## src/rtl/vm_command_sequencer_if.sv

```systemverilog
// Command stream plus head-module drive signals of vm_command_sequencer.
// slave is the sequencer side, master is the command source / observer side.
interface vm_command_sequencer_if;
    logic       cmd_valid;
    logic       cmd_ready;
    logic [8:0] cmd_data;
    logic       costumer_mode;
    logic       owner_money_mode;
    logic       owner_supply_mode;
    logic [2:0] product;
    logic [3:0] costumer_money;
    logic [3:0] quantitiy;
    logic       busy;
    logic       err;

    modport master (
        output cmd_valid,
        output cmd_data,
        input  cmd_ready,
        input  costumer_mode,
        input  owner_money_mode,
        input  owner_supply_mode,
        input  product,
        input  costumer_money,
        input  quantitiy,
        input  busy,
        input  err
    );

    modport slave (
        input  cmd_valid,
        input  cmd_data,
        output cmd_ready,
        output costumer_mode,
        output owner_money_mode,
        output owner_supply_mode,
        output product,
        output costumer_money,
        output quantitiy,
        output busy,
        output err
    );
endinterface

```

## src/rtl/vm_command_sequencer.sv

```systemverilog
// Replays queued commands as field setup, one mode strobe, then a guard gap.
// Define VM_SEQ_FIFO_EN for a DEPTH-entry command FIFO; otherwise one holding register.
module vm_command_sequencer #(
    parameter int unsigned SETUP_CYCLES  = 1,
    parameter int unsigned STROBE_CYCLES = 1,
    parameter int unsigned GAP_CYCLES    = 1,
    parameter int unsigned DEPTH         = 4,
    parameter int unsigned MAX_PRODUCT   = 4
) (
    input logic                   clk,
    input logic                   rst_n,
    vm_command_sequencer_if.slave bus
);

    typedef enum logic [1:0] {IDLE, SETUP, STROBE, GAP} state_e;

    localparam logic [1:0] OpBuy     = 2'b00;
    localparam logic [1:0] OpMoney   = 2'b01;
    localparam logic [1:0] OpSupply  = 2'b10;
    localparam logic [1:0] OpIllegal = 2'b11;

    localparam logic [3:0] SetupLoad  = 4'(SETUP_CYCLES - 1);
    localparam logic [3:0] StrobeLoad = 4'(STROBE_CYCLES - 1);
    localparam logic [3:0] GapLoad    = 4'(GAP_CYCLES - 1);

    generate
        if (DEPTH < 2 || (DEPTH & (DEPTH - 1)) != 0 ||
            SETUP_CYCLES < 1 || SETUP_CYCLES > 15 ||
            STROBE_CYCLES < 1 || STROBE_CYCLES > 15 ||
            GAP_CYCLES < 1 || GAP_CYCLES > 15) begin : gCfgCheck
            $error("vm_command_sequencer: illegal parameter set");
        end
    endgenerate

    state_e     state_q;
    logic [3:0] cnt_q;
    logic [1:0] op_q;
    logic [2:0] product_q;
    logic [3:0] money_q;
    logic [3:0] qty_q;
    logic       costumer_mode_q;
    logic       owner_money_mode_q;
    logic       owner_supply_mode_q;
    logic       err_q;
    logic       ready_en_q;

    logic [1:0] in_op;
    logic [2:0] in_product;
    logic       cmd_fire;
    logic       cmd_legal;
    logic       push;
    logic       load;
    logic       avail;
    logic [8:0] head;

    assign in_op      = bus.cmd_data[8:7];
    assign in_product = bus.cmd_data[6:4];
    assign cmd_fire   = bus.cmd_valid && bus.cmd_ready;
    // The product field of an owner-money command is don't-care.
    assign cmd_legal  = (in_op != OpIllegal) &&
                        ((in_op == OpMoney) || (32'(in_product) <= MAX_PRODUCT));
    assign push       = cmd_fire && cmd_legal;
    assign load       = avail && ((state_q == IDLE) || (state_q == GAP && cnt_q == 4'd0));

`ifdef VM_SEQ_FIFO_EN
    localparam int unsigned AW = $clog2(DEPTH);

    logic [8:0]  mem_q [DEPTH];
    logic [AW:0] wr_ptr_q;
    logic [AW:0] rd_ptr_q;
    logic        full;

    // Pointers carry one extra wrap bit to tell full from empty.
    assign full          = (wr_ptr_q[AW] != rd_ptr_q[AW]) &&
                           (wr_ptr_q[AW-1:0] == rd_ptr_q[AW-1:0]);
    assign avail         = (wr_ptr_q != rd_ptr_q);
    assign head          = mem_q[rd_ptr_q[AW-1:0]];
    assign bus.cmd_ready = ready_en_q && !full;

    always_ff @(posedge clk or negedge rst_n) begin
        if (!rst_n) begin
            wr_ptr_q <= '0;
            rd_ptr_q <= '0;
        end else begin
            if (push) wr_ptr_q <= wr_ptr_q + (AW+1)'(1);
            if (load) rd_ptr_q <= rd_ptr_q + (AW+1)'(1);
        end
    end

    always_ff @(posedge clk) begin
        if (push) mem_q[wr_ptr_q[AW-1:0]] <= bus.cmd_data;
    end
`else
    logic       hold_valid_q;
    logic [8:0] hold_data_q;

    assign avail         = hold_valid_q;
    assign head          = hold_data_q;
    assign bus.cmd_ready = ready_en_q && (state_q == IDLE) && !hold_valid_q;

    always_ff @(posedge clk or negedge rst_n) begin
        if (!rst_n) begin
            hold_valid_q <= 1'b0;
            hold_data_q  <= '0;
        end else if (push) begin
            hold_valid_q <= 1'b1;
            hold_data_q  <= bus.cmd_data;
        end else if (load) begin
            hold_valid_q <= 1'b0;
        end
    end
`endif

    // Sequencer FSM: fields load on the pop edge, the strobe is a registered
    // copy of the STROBE state qualified by the loaded op.
    always_ff @(posedge clk or negedge rst_n) begin
        if (!rst_n) begin
            state_q             <= IDLE;
            cnt_q               <= '0;
            op_q                <= OpBuy;
            product_q           <= '0;
            money_q             <= '0;
            qty_q               <= '0;
            costumer_mode_q     <= 1'b0;
            owner_money_mode_q  <= 1'b0;
            owner_supply_mode_q <= 1'b0;
            err_q               <= 1'b0;
            ready_en_q          <= 1'b0;
        end else begin
            ready_en_q <= 1'b1;
            err_q      <= cmd_fire && !cmd_legal;

            if (load) begin
                op_q <= head[8:7];
                case (head[8:7])
                    OpBuy: begin
                        product_q <= head[6:4];
                        money_q   <= head[3:0];
                        qty_q     <= '0;
                    end
                    OpSupply: begin
                        product_q <= head[6:4];
                        money_q   <= '0;
                        qty_q     <= head[3:0];
                    end
                    default: begin
                        product_q <= '0;
                        money_q   <= '0;
                        qty_q     <= '0;
                    end
                endcase
            end

            case (state_q)
                IDLE: begin
                    if (load) begin
                        state_q <= SETUP;
                        cnt_q   <= SetupLoad;
                    end
                end
                SETUP: begin
                    if (cnt_q == 4'd0) begin
                        state_q             <= STROBE;
                        cnt_q               <= StrobeLoad;
                        costumer_mode_q     <= (op_q == OpBuy);
                        owner_money_mode_q  <= (op_q == OpMoney);
                        owner_supply_mode_q <= (op_q == OpSupply);
                    end else begin
                        cnt_q <= cnt_q - 4'd1;
                    end
                end
                STROBE: begin
                    if (cnt_q == 4'd0) begin
                        state_q             <= GAP;
                        cnt_q               <= GapLoad;
                        costumer_mode_q     <= 1'b0;
                        owner_money_mode_q  <= 1'b0;
                        owner_supply_mode_q <= 1'b0;
                    end else begin
                        cnt_q <= cnt_q - 4'd1;
                    end
                end
                GAP: begin
                    if (cnt_q == 4'd0) begin
                        if (load) begin
                            state_q <= SETUP;
                            cnt_q   <= SetupLoad;
                        end else begin
                            state_q <= IDLE;
                        end
                    end else begin
                        cnt_q <= cnt_q - 4'd1;
                    end
                end
                default: state_q <= IDLE;
            endcase
        end
    end

    assign bus.costumer_mode     = costumer_mode_q;
    assign bus.owner_money_mode  = owner_money_mode_q;
    assign bus.owner_supply_mode = owner_supply_mode_q;
    assign bus.product           = product_q;
    assign bus.costumer_money    = money_q;
    assign bus.quantitiy         = qty_q;
    assign bus.err               = err_q;
    assign bus.busy              = (state_q != IDLE) || avail;

endmodule
```

## src/flat_wrapper.sv

```systemverilog
// flat-port wrapper written by rule: the top's interface ports become plain ports
module vm_command_sequencer_flat 
#(
    parameter int unsigned SETUP_CYCLES  = 1,
    parameter int unsigned STROBE_CYCLES = 1,
    parameter int unsigned GAP_CYCLES    = 1,
    parameter int unsigned DEPTH         = 4,
    parameter int unsigned MAX_PRODUCT   = 4
)
  (clk, rst_n, bus_cmd_valid, bus_cmd_data, bus_cmd_ready, bus_costumer_mode, bus_owner_money_mode, bus_owner_supply_mode, bus_product, bus_costumer_money, bus_quantitiy, bus_busy, bus_err);
  vm_command_sequencer_if bus_i ();
  input logic clk;
  input logic rst_n;
  input wire logic [$bits(bus_i.cmd_valid)-1:0] bus_cmd_valid;
  input wire logic [$bits(bus_i.cmd_data)-1:0] bus_cmd_data;
  output wire logic [$bits(bus_i.cmd_ready)-1:0] bus_cmd_ready;
  output wire logic [$bits(bus_i.costumer_mode)-1:0] bus_costumer_mode;
  output wire logic [$bits(bus_i.owner_money_mode)-1:0] bus_owner_money_mode;
  output wire logic [$bits(bus_i.owner_supply_mode)-1:0] bus_owner_supply_mode;
  output wire logic [$bits(bus_i.product)-1:0] bus_product;
  output wire logic [$bits(bus_i.costumer_money)-1:0] bus_costumer_money;
  output wire logic [$bits(bus_i.quantitiy)-1:0] bus_quantitiy;
  output wire logic [$bits(bus_i.busy)-1:0] bus_busy;
  output wire logic [$bits(bus_i.err)-1:0] bus_err;
  assign bus_i.cmd_valid = bus_cmd_valid;
  assign bus_i.cmd_data = bus_cmd_data;
  assign bus_cmd_ready = bus_i.cmd_ready;
  assign bus_costumer_mode = bus_i.costumer_mode;
  assign bus_owner_money_mode = bus_i.owner_money_mode;
  assign bus_owner_supply_mode = bus_i.owner_supply_mode;
  assign bus_product = bus_i.product;
  assign bus_costumer_money = bus_i.costumer_money;
  assign bus_quantitiy = bus_i.quantitiy;
  assign bus_busy = bus_i.busy;
  assign bus_err = bus_i.err;
  vm_command_sequencer #(.SETUP_CYCLES(SETUP_CYCLES), .STROBE_CYCLES(STROBE_CYCLES), .GAP_CYCLES(GAP_CYCLES), .DEPTH(DEPTH), .MAX_PRODUCT(MAX_PRODUCT)) u_core (.clk(clk), .rst_n(rst_n), .bus(bus_i));
endmodule
```

## config.mk

```make
export PLATFORM = ihp-sg13g2
export DESIGN_NAME = vm_command_sequencer_flat
export DESIGN_NICKNAME = d
export VERILOG_FILES = /design/src/rtl/vm_command_sequencer_if.sv /design/src/rtl/vm_command_sequencer.sv /design/src/flat_wrapper.sv
export SDC_FILE = /design/constraint.sdc
export NUM_CORES = 1
export LEC_CHECK = 0
export BUFFER_PORTS_ARGS = -buffer_cell sg13g2_buf_4
export CAP_MARGIN = 20
export CORE_MARGIN = 20
export CORE_UTILIZATION = 55
export DETAILED_ROUTE_END_ITERATION = 12
export PLACE_DENSITY = 0.9
export SLEW_MARGIN = 10
export SYNTH_ARGS = -nofsm -noshare
export SYNTH_HDL_FRONTEND = slang
export SYNTH_SLANG_ARGS = --single-unit
```

## constraint.sdc

```tcl
create_clock -name clk -period 1.35 [get_ports clk]
set_input_delay 0.0675 -clock clk [delete_from_list [all_inputs] [get_ports clk]]
set_output_delay 0.0675 -clock clk [all_outputs]
set_load 0.02 [all_outputs]
```

==> results of run 1 <==
[cell type report]
cell class | instances | area share [%]
Clock buffer | 9 | 3.865
Clock inverter | 6 | 0.9662
Inverter | 7 | 1.127
Multi-Input combinational cell | 84 | 29.41
Sequential cell | 34 | 49.28
Tie cell | 1 | 0.2147
Timing Repair Buffer | 40 | 15.14
[layout by cell type, fill, tap and decap left out, types with 2 or more instances in the layout]
master           synthesis  layout
sg13g2_buf_4             2      37
sg13g2_dfrbpq_1         34      34
sg13g2_mux2_1           22      22
sg13g2_inv_1             7      13
sg13g2_nand2_1          10      10
sg13g2_buf_1             1      10
sg13g2_and2_1            8       8
sg13g2_nor2b_1           6       6
sg13g2_o21ai_1           5       5
sg13g2_nand3_1           5       5
sg13g2_nor2_1            4       4
sg13g2_nand4_1           4       4
sg13g2_nor3_1            3       3
sg13g2_a21o_1            3       3
sg13g2_nor4_1            2       2
sg13g2_a21oi_1           2       2
sg13g2_nand2b_1          2       2
sg13g2_nand3b_1          2       2
[cells by family after synthesis]
group	Yosys count	share of synthesized area [%]
other cells	1	0.2602
simple gates	50	16.66
buf+inv	12	4.359
mux	22	14.31
xor+xnor	1	0.5205
compound gates	11	4.164
flops	34	59.73
[worst min path at each step]
stage                     end             from  cells past startpoint  slack, ns
3_5_place_dp   u_core.bus.err    bus_cmd_valid                      3       0.25
2_1_floorplan    u_core.avail            rst_n                      0       0.16
4_1_cts        u_core.bus.err    bus_cmd_valid                      3       0.02
6_report       u_core.bus.err    bus_cmd_valid                      3       0.03
3_3_place_gp   u_core.bus.err    bus_cmd_valid                      3       0.25
5_1_grt        u_core.head[2]  bus_cmd_data[2]                      2       0.01
[registers in the layout, summed over array words and instances, names as in the netlist]
| signal | flops |
|---|---|
| u_core.head | 9 |
| u_core.bus.costumer_money | 4 |
| u_core.avail | 1 |
| u_core.bus.owner_money_mode | 1 |
| u_core.bus.owner_supply_mode | 1 |
| u_core.bus.err | 1 |
| u_core.cnt_q | 4 |
| u_core.state_q | 2 |
| u_core.op_q | 2 |
| u_core.bus.costumer_mode | 1 |
| u_core.ready_en_q | 1 |
| u_core.bus.product | 3 |
| u_core.bus.quantitiy | 4 |
[metrics by stage]
stage          instance area (sq um)  cells  hold WS (ns)  setup slack [ns]  power, uW
4_1_cts                         3380    181       0.01997            0.1863       3825
6_report                        3380    181       0.02674            0.1870       3790
5_1_grt                         3380    181       0.01041            0.1118       3972
3_3_place_gp                    3217    166        0.2504            0.2652       3248
2_1_floorplan                   2789    131        0.1645            0.3272       2902
3_5_place_dp                    3217    166        0.2542            0.1971       3318
[synthesized netlist by cell type]
library cell	n	area, sq um
sg13g2_nand4_1	4	43.55
sg13g2_nor4_2	1	21.77
sg13g2_nand2b_1	2	18.14
sg13g2_dfrbpq_1	34	1666
sg13g2_nor2b_1	6	54.43
sg13g2_tiehi	1	7.258
sg13g2_o21ai_1	5	45.36
sg13g2_nor2_1	4	29.03
sg13g2_or2_1	1	9.072
sg13g2_nor4_1	2	21.77
sg13g2_nand3_1	5	45.36
sg13g2_nor3_1	3	27.22
sg13g2_a21oi_1	2	18.14
sg13g2_and2_1	8	72.58
sg13g2_a21oi_2	1	14.52
sg13g2_buf_8	2	47.17
sg13g2_nand3b_1	2	25.40
sg13g2_buf_4	2	29.03
sg13g2_xnor2_1	1	14.52
sg13g2_a21o_1	3	38.10
sg13g2_mux2_1	22	399.2
sg13g2_nor2_2	1	10.89
sg13g2_and3_1	1	12.70
sg13g2_inv_1	7	38.10
sg13g2_nand2_1	10	72.58
sg13g2_buf_1	1	7.258
[worst min-delay path: cells and delay by family]
kind,cells,cell delay [ns]
AND/OR/NAND/NOR,2,0.09
buffers and inverters,1,0.06
[per-layer routing]
metal | up-vias | track usage (%)
Metal5 | - | 0
Metal4 | 2 | 0
Metal3 | 25 | 7.769
Metal2 | 449 | 15.64
Metal1 | 570 | -
[where the power goes]
group | internal (uW) | switching, uW | total [uW]
Sequential | 1950 | 236 | 2190
Clock | 257 | 245 | 502
Combinational | 608 | 494 | 1100
Total | 2820 | 974 | 3790
==> results.txt, run 1 <==
The tools report the number of fill cells in the layout as 212. The achievable frequency is 859.8 MHz. STA puts the critical path data required time at 1.45 ns. The worst setup path is launched from a flip-flop. For this design, the slowest cell found on the critical path is sg13g2_dfrbpq_1. The worst-case clock buffer depth is 2. The worst setup path is captured at a flip-flop. Number of endpoints failing setup at the final stage: 0. The most critical setup path has its endpoint at u_core.bus.product[2]. The count of hold-fix buffers inserted at cts was 0. The register-to-register setup slack is 0.19 ns, and the worst-margin pin slew is 0.2809 ns. For the number of maximum-capacitance violations, the log shows 0. During I/O placement, the number of pins put on the boundary was 29. Total length of routed Metal4 wires: 166 um. The number of port buffers was 28; the ratio of cells with drive above 1 in the final layout was 23.20%. For the number of distinct standard cells referenced by the synthesized netlist, the log shows 26.

The max-fanout violation count was 0. The number of cells on the critical path was 5; the final global-route overflow total was 0. The run gives 0 as the well tap count. For the final routed database, the setup TNS stands at 0 ns. Measured on the finished design, the core utilization comes to 69.93%. The logs give 1046 for the via count and 1 for the yosys synthesis warning count. The relative slew slack is 88.80%, and the number of clock sinks is 34.

The number of buffers and inverters on the critical path was 1; the number of routed nets with antenna violations was 0. Library cell used as clock root buffer: sg13g2_buf_4. Post-CTS timing repair inserted 0 buffers for setup. The horizontal die dimension is 111.2 um. The final critical-path required period is 1.163 ns, and the final net count is 189.

Sequential share of the synthesized area: 59.73%. After floorplanning, the core was sized to cover 4834 sq um. For the post-cts gate resize count, the log shows 0. The critical path is of the flip-flop to flip-flop type.

The mean instance size in the synthesized netlist came out at 21.29 sq um. The height of the die was 111.2 um; the number of hold violations in the final report was 0. Before antenna repair, the detailed router went through 4 iterations. Buffers inserted during clock tree synthesis total 9.

Power spread over the standard cell area amounts to 1121 nW/um^2. The number of nets handed over by synthesis was 143. Maximum ir drop on the vdd rail: 5.903 mV. The synthesized netlist occupies a cell area of 2789 sq um. The H-tree was split into 3 levels. The signal on the critical path passes through or2_1, a21oi_2, o21ai_1, buf_1, mux2_1. The run gives 0 as the initial antenna violation count.

The number of placement rows came out at 18. The number of inserted diodes was 0. Max-slew violation count: 0.

In this run the critical register-to-register path is launched from u_core.state_q[1]. The path class of the tightest hold or removal check is input port to flip-flop. The tools report the leakage power as 0.1163 uW. The tools report the detailed-routing wirelength on Metal2 as 2.606 mm.

The final period utilization came out at 86.15%. For this block, the initial DRC count from the detailed router was 89. The cell family contributing the most delay on the critical path is flip-flops. The global routing usage summed across all routing layers is 5.586%. The critical path starts at u_core.state_q[1]. The final layout contains routed wiring with a total length of 4.677 mm. The run finished with clean final reports. In this run the worst path has a maximum fanout of 8. TritonCTS built the clock tree. Signal routing reaches up to Metal5. The run gives 1102 as the number of global-route vias before repair. The number of vias per cell was 5.779. Compared with the post-synthesis result, the final layout area differs by 21.21%. The number of remaining DRC errors came out at 0. Setup repair after global routing left no endpoint under its margin. The congestion estimate from routability-driven global placement came to 0.4988.

The run gives 9 as the maximum number of pins on one net before global-route repair. For the floorplan die area, the log shows 12370 sq um. Summed over all nets, wire length on Metal3 after detailed routing comes to 1.888 mm.

Between clock sinks in the finished design, the worst skew comes to 0.006810 ns. The first global-routing pass estimated 7.272 mm of wire. Summing all multi-input logic gate instances after layout gives 994.3 sq um. The flop and latch count out of synthesis came out at 34. In the synthesized netlist, the number of instances is 131.

The run gives 0.22 ns as the worst-skew pair later-pin latency. The worst reg2reg path depth was 5. Across the whole layout, storage elements account for 1666 sq um. The routed wire length per instance was 25.84 um. For this configuration, the core starts out at a cell density of 57.70%.

The clock slew at the register clock pins of the worst setup and hold paths came out at 0.04 ns. In this design, the stage delay of the slowest critical-path cell is 0.27 ns. The data arrival time of the worst path is 1.27 ns. The reg-to-reg critical path endpoint is u_core.bus.product[2].

Once detailed placement completed, the half-perimeter wirelength came to 3.662 mm.
No activity file was read; power rests on OpenSTA's default activity.
==> run 2: changes to the inputs <==
- CELL_PAD_IN_SITES_DETAIL_PLACEMENT: default -> 0
- CELL_PAD_IN_SITES_GLOBAL_PLACEMENT: default -> 2
- CORE_UTILIZATION: 55 -> 39
- SKIP_CTS_REPAIR_TIMING: default -> 1
==> run 2 against run 1 <==
Design area shrank 0.43%. Sequential share of layout area grew 0.21 points. Clock power is essentially flat. Combinational power is essentially flat. Power shrank 0.54%. Largest cell class unchanged. Sequential cell count is the same. Critical path depth is the same. Utilization shrank 19 points.
==> results.txt, run 2 (same netlist as run 1, synthesis figures left out) <==
Number of flip-flops under the largest register name: 9 (unchanged). The routed length on Metal3 came out at 1.938 mm (was 1.888 mm). The horizontal die dimension is 124.6 um (was 111.2 um). The number of primary I/O pins came out at 29 (unchanged). The starting density of the core is 41.82% (was 57.70%), and the detailed-routing wirelength on Metal2 is 2.540 mm (was 2.606 mm). Setup repair after global routing left no endpoint under its margin. The final period utilization is 91.26% (was 86.15%).

The final RePlAce weighted congestion came out at 0.4819 (was 0.4988). The logs give 811.7 MHz (was 859.8 MHz) for the achievable frequency and 9.633 mV (was 5.903 mV) for the maximum ir drop on the vdd rail. The layout overhead on the synthesized area works out to 20.69% (was 21.21%).

The tools report the max-fanout violation count as 0 (unchanged). For the global routing usage summed across all routing layers, the log shows 4.209% (was 5.586%). The layer with the highest usage is Metal2 (unchanged).

The critical setup path kind is flip-flop to flip-flop (unchanged). The number of endpoints failing setup at the final stage was 0 (unchanged); the setup TNS after final layout was 0 ns (unchanged). TritonCTS built the clock tree. The max-slew violation count is 0 (unchanged), and the worst-skew pair later-pin latency is 0.22 ns (about the same). The number of instances in the placed design came out at 166 (unchanged). The number of maximum-capacitance violations was 0 (unchanged); the final critical-path required period was 1.232 ns (was 1.163 ns).

The largest fanout on the critical path was 8 (unchanged); the number of hold violations in the final report was 0 (unchanged). For the number of buffers added by the clock tree synthesis step, the log shows 9 (unchanged). The power density relative to cell area is 1120 nW/um^2 (was 1121 nW/um^2), and the number of vias per cell is 5.552 (was 5.779). The number of placement rows was 21 (was 18). The number of global-route vias before repair was 1105 (was 1102); the number of inserted diodes was 0 (unchanged).

The well tap count is 0 (unchanged), and the Metal4 track demand over resource is 0% (unchanged). Height of the die: 124.6 um (was 111.2 um). Commonest cells after routing, fill and taps aside: 37 x sg13g2_buf_4, 34 x sg13g2_dfrbpq_1, 22 x sg13g2_mux2_1 (unchanged). The worst-margin pin slew is 0.2301 ns (was 0.2809 ns), and the initial DRC count is 50 (was 89). The relative slew slack was 90.82% (was 88.80%). The final global-route overflow total is 0 (unchanged), and the aggregate routed wire length is 4.521 mm (was 4.677 mm). The clock slew at the register clock pins of the worst setup and hold paths is 0.04 ns (about the same).

The tools report the fraction of Metal3 tracks used by global routing as 7.057% (was 7.769%). The floorplan die area was 15520 sq um (was 12370 sq um); the data arrival time of the worst path was 1.33 ns (was 1.27 ns). For the final net count, the log shows 189 (unchanged). The tools report the worst setup path startpoint as u_core.state_q[1] (unchanged).

The critical path required time is 1.45 ns (about the same). The startpoint type of the worst setup path was a flip-flop (unchanged). The number of levels the H-tree was split into was 3 (unchanged).

The worst-case clock buffer depth was 2 (unchanged). Critical path's slowest cell: sg13g2_dfrbpq_1 (unchanged). The most common library cell in the layout ignoring fill and taps was sg13g2_buf_4 (unchanged). Number of buffers and inverters on the critical path: 1 (unchanged). The cell class contributing the biggest share of worst-path delay was flip-flops (unchanged). The flow ran to the end, and the final reports show no timing, DRC or antenna violations. The final clock skew was 0.005642 ns (was 0.006810 ns). The maximum number of pins on one net before global-route repair is 9 (unchanged). The total length of routed Metal4 wires came out at 41 um (was 166 um). The number of clock sinks is 34 (unchanged), and the ratio of cells with drive above 1 in the final layout is 23.20% (unchanged). The number of port buffers is 28 (unchanged). Leakage power: 0.2259 uW (was 0.1163 uW). The first-pass iteration count of the detailed router came out at 4 (unchanged). The core outline area is 6668 sq um (was 4834 sq um). The path class of the lowest-slack min-delay path was input port to flip-flop (unchanged). Post-detailed-placement half-perimeter wirelength: 3.411 mm (was 3.662 mm). The startpoint of the worst register-to-register path was u_core.state_q[1] (unchanged).

The run gives 0 (unchanged) as the number of remaining DRC errors. The tools report the number of standard cells in the final layout excluding fillers as 181 (unchanged). Worst path cell trace: or2_1, a21oi_2, o21ai_1, buf_1, mux2_1 (unchanged). The routed wire length per instance was 24.98 um (was 25.84 um). Library cell used as clock root buffer: sg13g2_buf_4 (unchanged). For the Metal2 usage in global routing, the log shows 10.14% (was 15.64%). The tools report the hold path startpoint as bus_cmd_valid (unchanged). The initial antenna violation count is 0 (unchanged), and the first-pass GRT wire length is 7.063 mm (was 7.272 mm).

The delay of the slowest critical-path stage is 0.28 ns (was 0.27 ns), and the number of routed nets with antenna violations is 0 (unchanged). The critical path endpoint category was a flip-flop (unchanged). The run gives 1005 (was 1046) as the via count.
[run 2: layout make-up]
class / instances / area (sq um)
fill: 380 / 3302
inverter: 7 / 38.10
clock inverter: 6 / 32.66
multi-input combinational: 84 / 994.3
tie: 1 / 7.258
clock buffer: 9 / 130.6
timing repair buffer: 40 / 497.1
sequential: 34 / 1666
[run 2: report_power, final]
group / switching (uW) / internal (uW)
registers: 234 / 1950
logic: 486 / 600
clock network: 241 / 257
[run 2: tightest hold or removal path: cells and delay by family]
kind | cells | cell delay [ns]
and+or+nand+nor | 2 | 0.09
buffers and inverters | 1 | 0.06
[run 2: layer usage]
layer | vias to the layer above | share of wire, %
Metal1 | 572 | -
Metal2 | 427 | 56
Metal3 | 6 | 43
Metal4 | 0 | 0.91
Metal5 | - | 0
[run 2: through the flow]
stage | hold slack, ns | instance area, sq um | total power [uW] | setup slack (ns) | util (%)
after floorplan | 0.1645 | 2789 | 2902 | 0.3272 | -
after global placement | 0.2525 | 3202 | 3273 | 0.2012 | 48.03
after detailed placement | 0.2632 | 3202 | 3295 | 0.1532 | 48.03
after CTS | 0.02534 | 3366 | 3810 | 0.1104 | 50.48
after global routing | 0.01319 | 3366 | 3955 | 0.02243 | 50.48
final | 0.03138 | 3366 | 3770 | 0.1180 | 50.48
[run 2: worst paths after layout]
check / slack (ns) / cells after the start / to
max: 0.12 / 5 / u_core.bus.product[2]
min: 0.03 / 3 / u_core.bus.err
max reg2reg: 0.12 / 5 / u_core.bus.product[2]
min reg2reg: 0.31 / 2 / u_core.cnt_q[3]
max in group asynchronous: 0.88 / 3 / u_core.state_q[1]
min in group asynchronous: 0.05 / 1 / u_core.bus.costumer_money[0]
==> run 3: changes to the inputs <==
- CELL_PAD_IN_SITES_DETAIL_PLACEMENT: 0 -> 1
==> run 3 against run 2 <==
Sequential share of layout area barely moved. Highest routed layer unchanged. Largest cell class unchanged. Clock-buffer cell count did not move. Worst setup slack improved by 0.0071 ns. Worst hold slack got worse by 0.012 ns. Register-to-register slack barely moved. Combinational power barely moved. Sequential cell count did not move. Critical path type unchanged. Non-clock buffer count did not move.
==> results.txt, run 3 (same netlist as run 1, synthesis figures left out) <==
The run finished with clean final reports. The tools report the critical path endpoint category as a flip-flop (unchanged). The logs give 1.33 ns (about the same) for the data arrival time of the worst path and 29 (unchanged) for the number of primary I/O pins. The maximum number of pins on one net before global-route repair came out at 9 (unchanged). The register-to-register setup slack was 0.13 ns (was 0.12 ns). The final clock skew was 0.003778 ns (was 0.005642 ns). The most common library cell in the layout ignoring fill and taps is sg13g2_buf_4 (unchanged). The clock slew at the register clock pins of the worst setup and hold paths came out at 0.04 ns (about the same).

The horizontal die dimension works out to 124.6 um (unchanged). The worst-case clock buffer depth came out at 2 (unchanged). Setup repair after global routing left no endpoint under its margin.

Reg-to-reg critical path endpoint: u_core.bus.product[2] (unchanged). TritonCTS built the clock tree. The tools report the startpoint type of the worst setup path as a flip-flop (unchanged). For the aggregate routed wire length, the log shows 4.741 mm (was 4.521 mm).

For the number of endpoints failing setup at the final stage, the log shows 0 (unchanged). The number of levels the H-tree was split into was 3 (unchanged); the number of instances in the placed design was 166 (unchanged). The critical setup path kind was flip-flop to flip-flop (unchanged).

The achievable frequency came out at 816.4 MHz (was 811.7 MHz). The worst hold path depth is 3 (unchanged), and the max-slew violation count is 0 (unchanged). The ratio of cells with drive above 1 in the final layout came out at 23.76% (was 23.20%). The well tap count is 0 (unchanged). Startpoint of the worst register-to-register path: u_core.state_q[1] (unchanged). The number of remaining DRC errors was 0 (unchanged); the initial DRC count was 46 (was 50). The setup TNS after final layout is 0 ns (unchanged).

The post-detailed-placement half-perimeter wirelength came out at 3.738 mm (was 3.411 mm). The path class of the lowest-slack min-delay path was input port to flip-flop (unchanged). Pre-CTS setup slack: 0.1297 ns (was 0.1532 ns). The number of flip-flops under the largest register name is 9 (unchanged), and the worst reg2reg path depth is 5 (unchanged). Library cell used as clock root buffer: sg13g2_buf_4 (unchanged). Worst-margin pin slew: 0.2548 ns (was 0.2301 ns). The final worst setup slack was 0.1250 ns (was 0.1180 ns). For the leakage power, the log shows 0.2101 uW (was 0.2259 uW). The tools report the end of the worst hold path as u_core.bus.err (unchanged). The number of hold violations in the final report was 0 (unchanged); the first-pass iteration count of the detailed router was 3 (was 4). Commonest cells after routing, fill and taps aside: 37 x sg13g2_buf_4, 34 x sg13g2_dfrbpq_1, 22 x sg13g2_mux2_1 (unchanged).

The final global-route overflow total is 0 (unchanged). The run gives 0 (unchanged) as the max-fanout violation count. Core outline area: 6668 sq um (unchanged).

The number of maximum-capacitance violations was 0 (unchanged); the number of standard cells in the final layout excluding fillers was 181 (unchanged). The number of global-route vias before repair is 1183 (was 1105). The logs give 0 (unchanged) for the number of inserted diodes and 0.22 ns (about the same) for the worst-skew pair later-pin latency. Hold path startpoint: bus_cmd_valid (unchanged). The number of clock sinks came out at 34 (unchanged).

The tools report the maximum ir drop on the vdd rail as 5.792 mV (was 9.633 mV). The tools report the number of buffers added by the clock tree synthesis step as 9 (unchanged). The relative slew slack is 89.84% (was 90.82%).

The number of placement rows is 21 (unchanged), and the routed wire length per instance is 26.19 um (was 24.98 um). The via count came out at 1049 (was 1005). The largest fanout on the critical path came out at 8 (unchanged).

The power density relative to cell area is 1121 nW/um^2 (was 1120 nW/um^2), and the starting density of the core is 41.82% (unchanged). The final RePlAce weighted congestion came out at 0.4819 (unchanged). The final critical-path required period was 1.225 ns (was 1.232 ns); the final period utilization was 90.74% (was 91.26%). The first-pass GRT wire length is 7.603 mm (was 7.063 mm).

The tools report the initial antenna violation count as 0 (unchanged). The final net count is 189 (unchanged), and the number of routed nets with antenna violations is 0 (unchanged). Overall power consumption: 3774 uW (was 3770 uW). The number of port buffers is 28 (unchanged), and the floorplan die area is 15520 sq um (unchanged). The height of the die was 124.6 um (unchanged). The number of vias per cell is 5.796 (was 5.552), and the critical path required time is 1.46 ns (was 1.45 ns). Layout overhead on the synthesized area: 20.75% (was 20.69%).

The global routing usage summed across all routing layers came out at 4.553% (was 4.209%).
[run 3: changes by cell type in the layout (fill, tap and decap cells not counted)]
| cell | change |
|---|---|
| sg13g2_buf_1 | -1 |
| sg13g2_buf_2 | +1 |
[run 3: per-layer routing]
layer   up-vias  routed length (um)  track usage, %
Metal4        0                  20               0
Metal3        2                2059           7.535
Metal5        -                   0               0
Metal1      572                   -               -
Metal2      475                2661           11.11
[run 3: per-stage QoR]
| stage | utilization (%) | hold slack [ns] | instance area (sq um) |
|---|---|---|---|
| finish | 50.50 | 0.01975 | 3368 |
| global route | 50.50 | 0.01064 | 3368 |
| CTS | 50.48 | 0.01450 | 3366 |
| detailed placement | 48.03 | 0.2577 | 3202 |
| global placement | 48.03 | 0.2525 | 3202 |
| floorplan | - | 0.1645 | 2789 |
[run 3: worst max-delay path by stage]
stage / startpoint / to / cells past startpoint
finish: u_core.state_q[1] / u_core.bus.product[2] / 5
global route: u_core.state_q[1] / u_core.bus.product[2] / 5
CTS: u_core.state_q[1] / u_core.bus.quantitiy[3] / 5
global placement: u_core.state_q[1] / u_core.bus.costumer_money[1] / 5
floorplan: u_core.state_q[1] / u_core.bus.costumer_money[0] / 7
detailed placement: u_core.state_q[1] / u_core.bus.quantitiy[3] / 5
[run 3: cell type report]
cell class / instances / area, sq um
fillers: 432 / 3300
flip-flops and latches: 34 / 1666
multi-input cells: 84 / 994.3
repair buffers: 40 / 499.0
clock buffers: 9 / 130.6
inverters: 7 / 38.10
clock inverters: 6 / 32.66
tie cells: 1 / 7.258
[run 3: power by group]
part	switching, uW	internal, uW
registers	236	1950
clock network	237	257
logic	492	602
total	964	2810
[run 3: critical path, cell delays in order (launching register included)]
cell             delay (ns)
sg13g2_dfrbpq_1        0.27
sg13g2_or2_1           0.21
sg13g2_a21oi_2         0.09
sg13g2_o21ai_1         0.13
sg13g2_buf_1           0.21
sg13g2_mux2_1          0.20
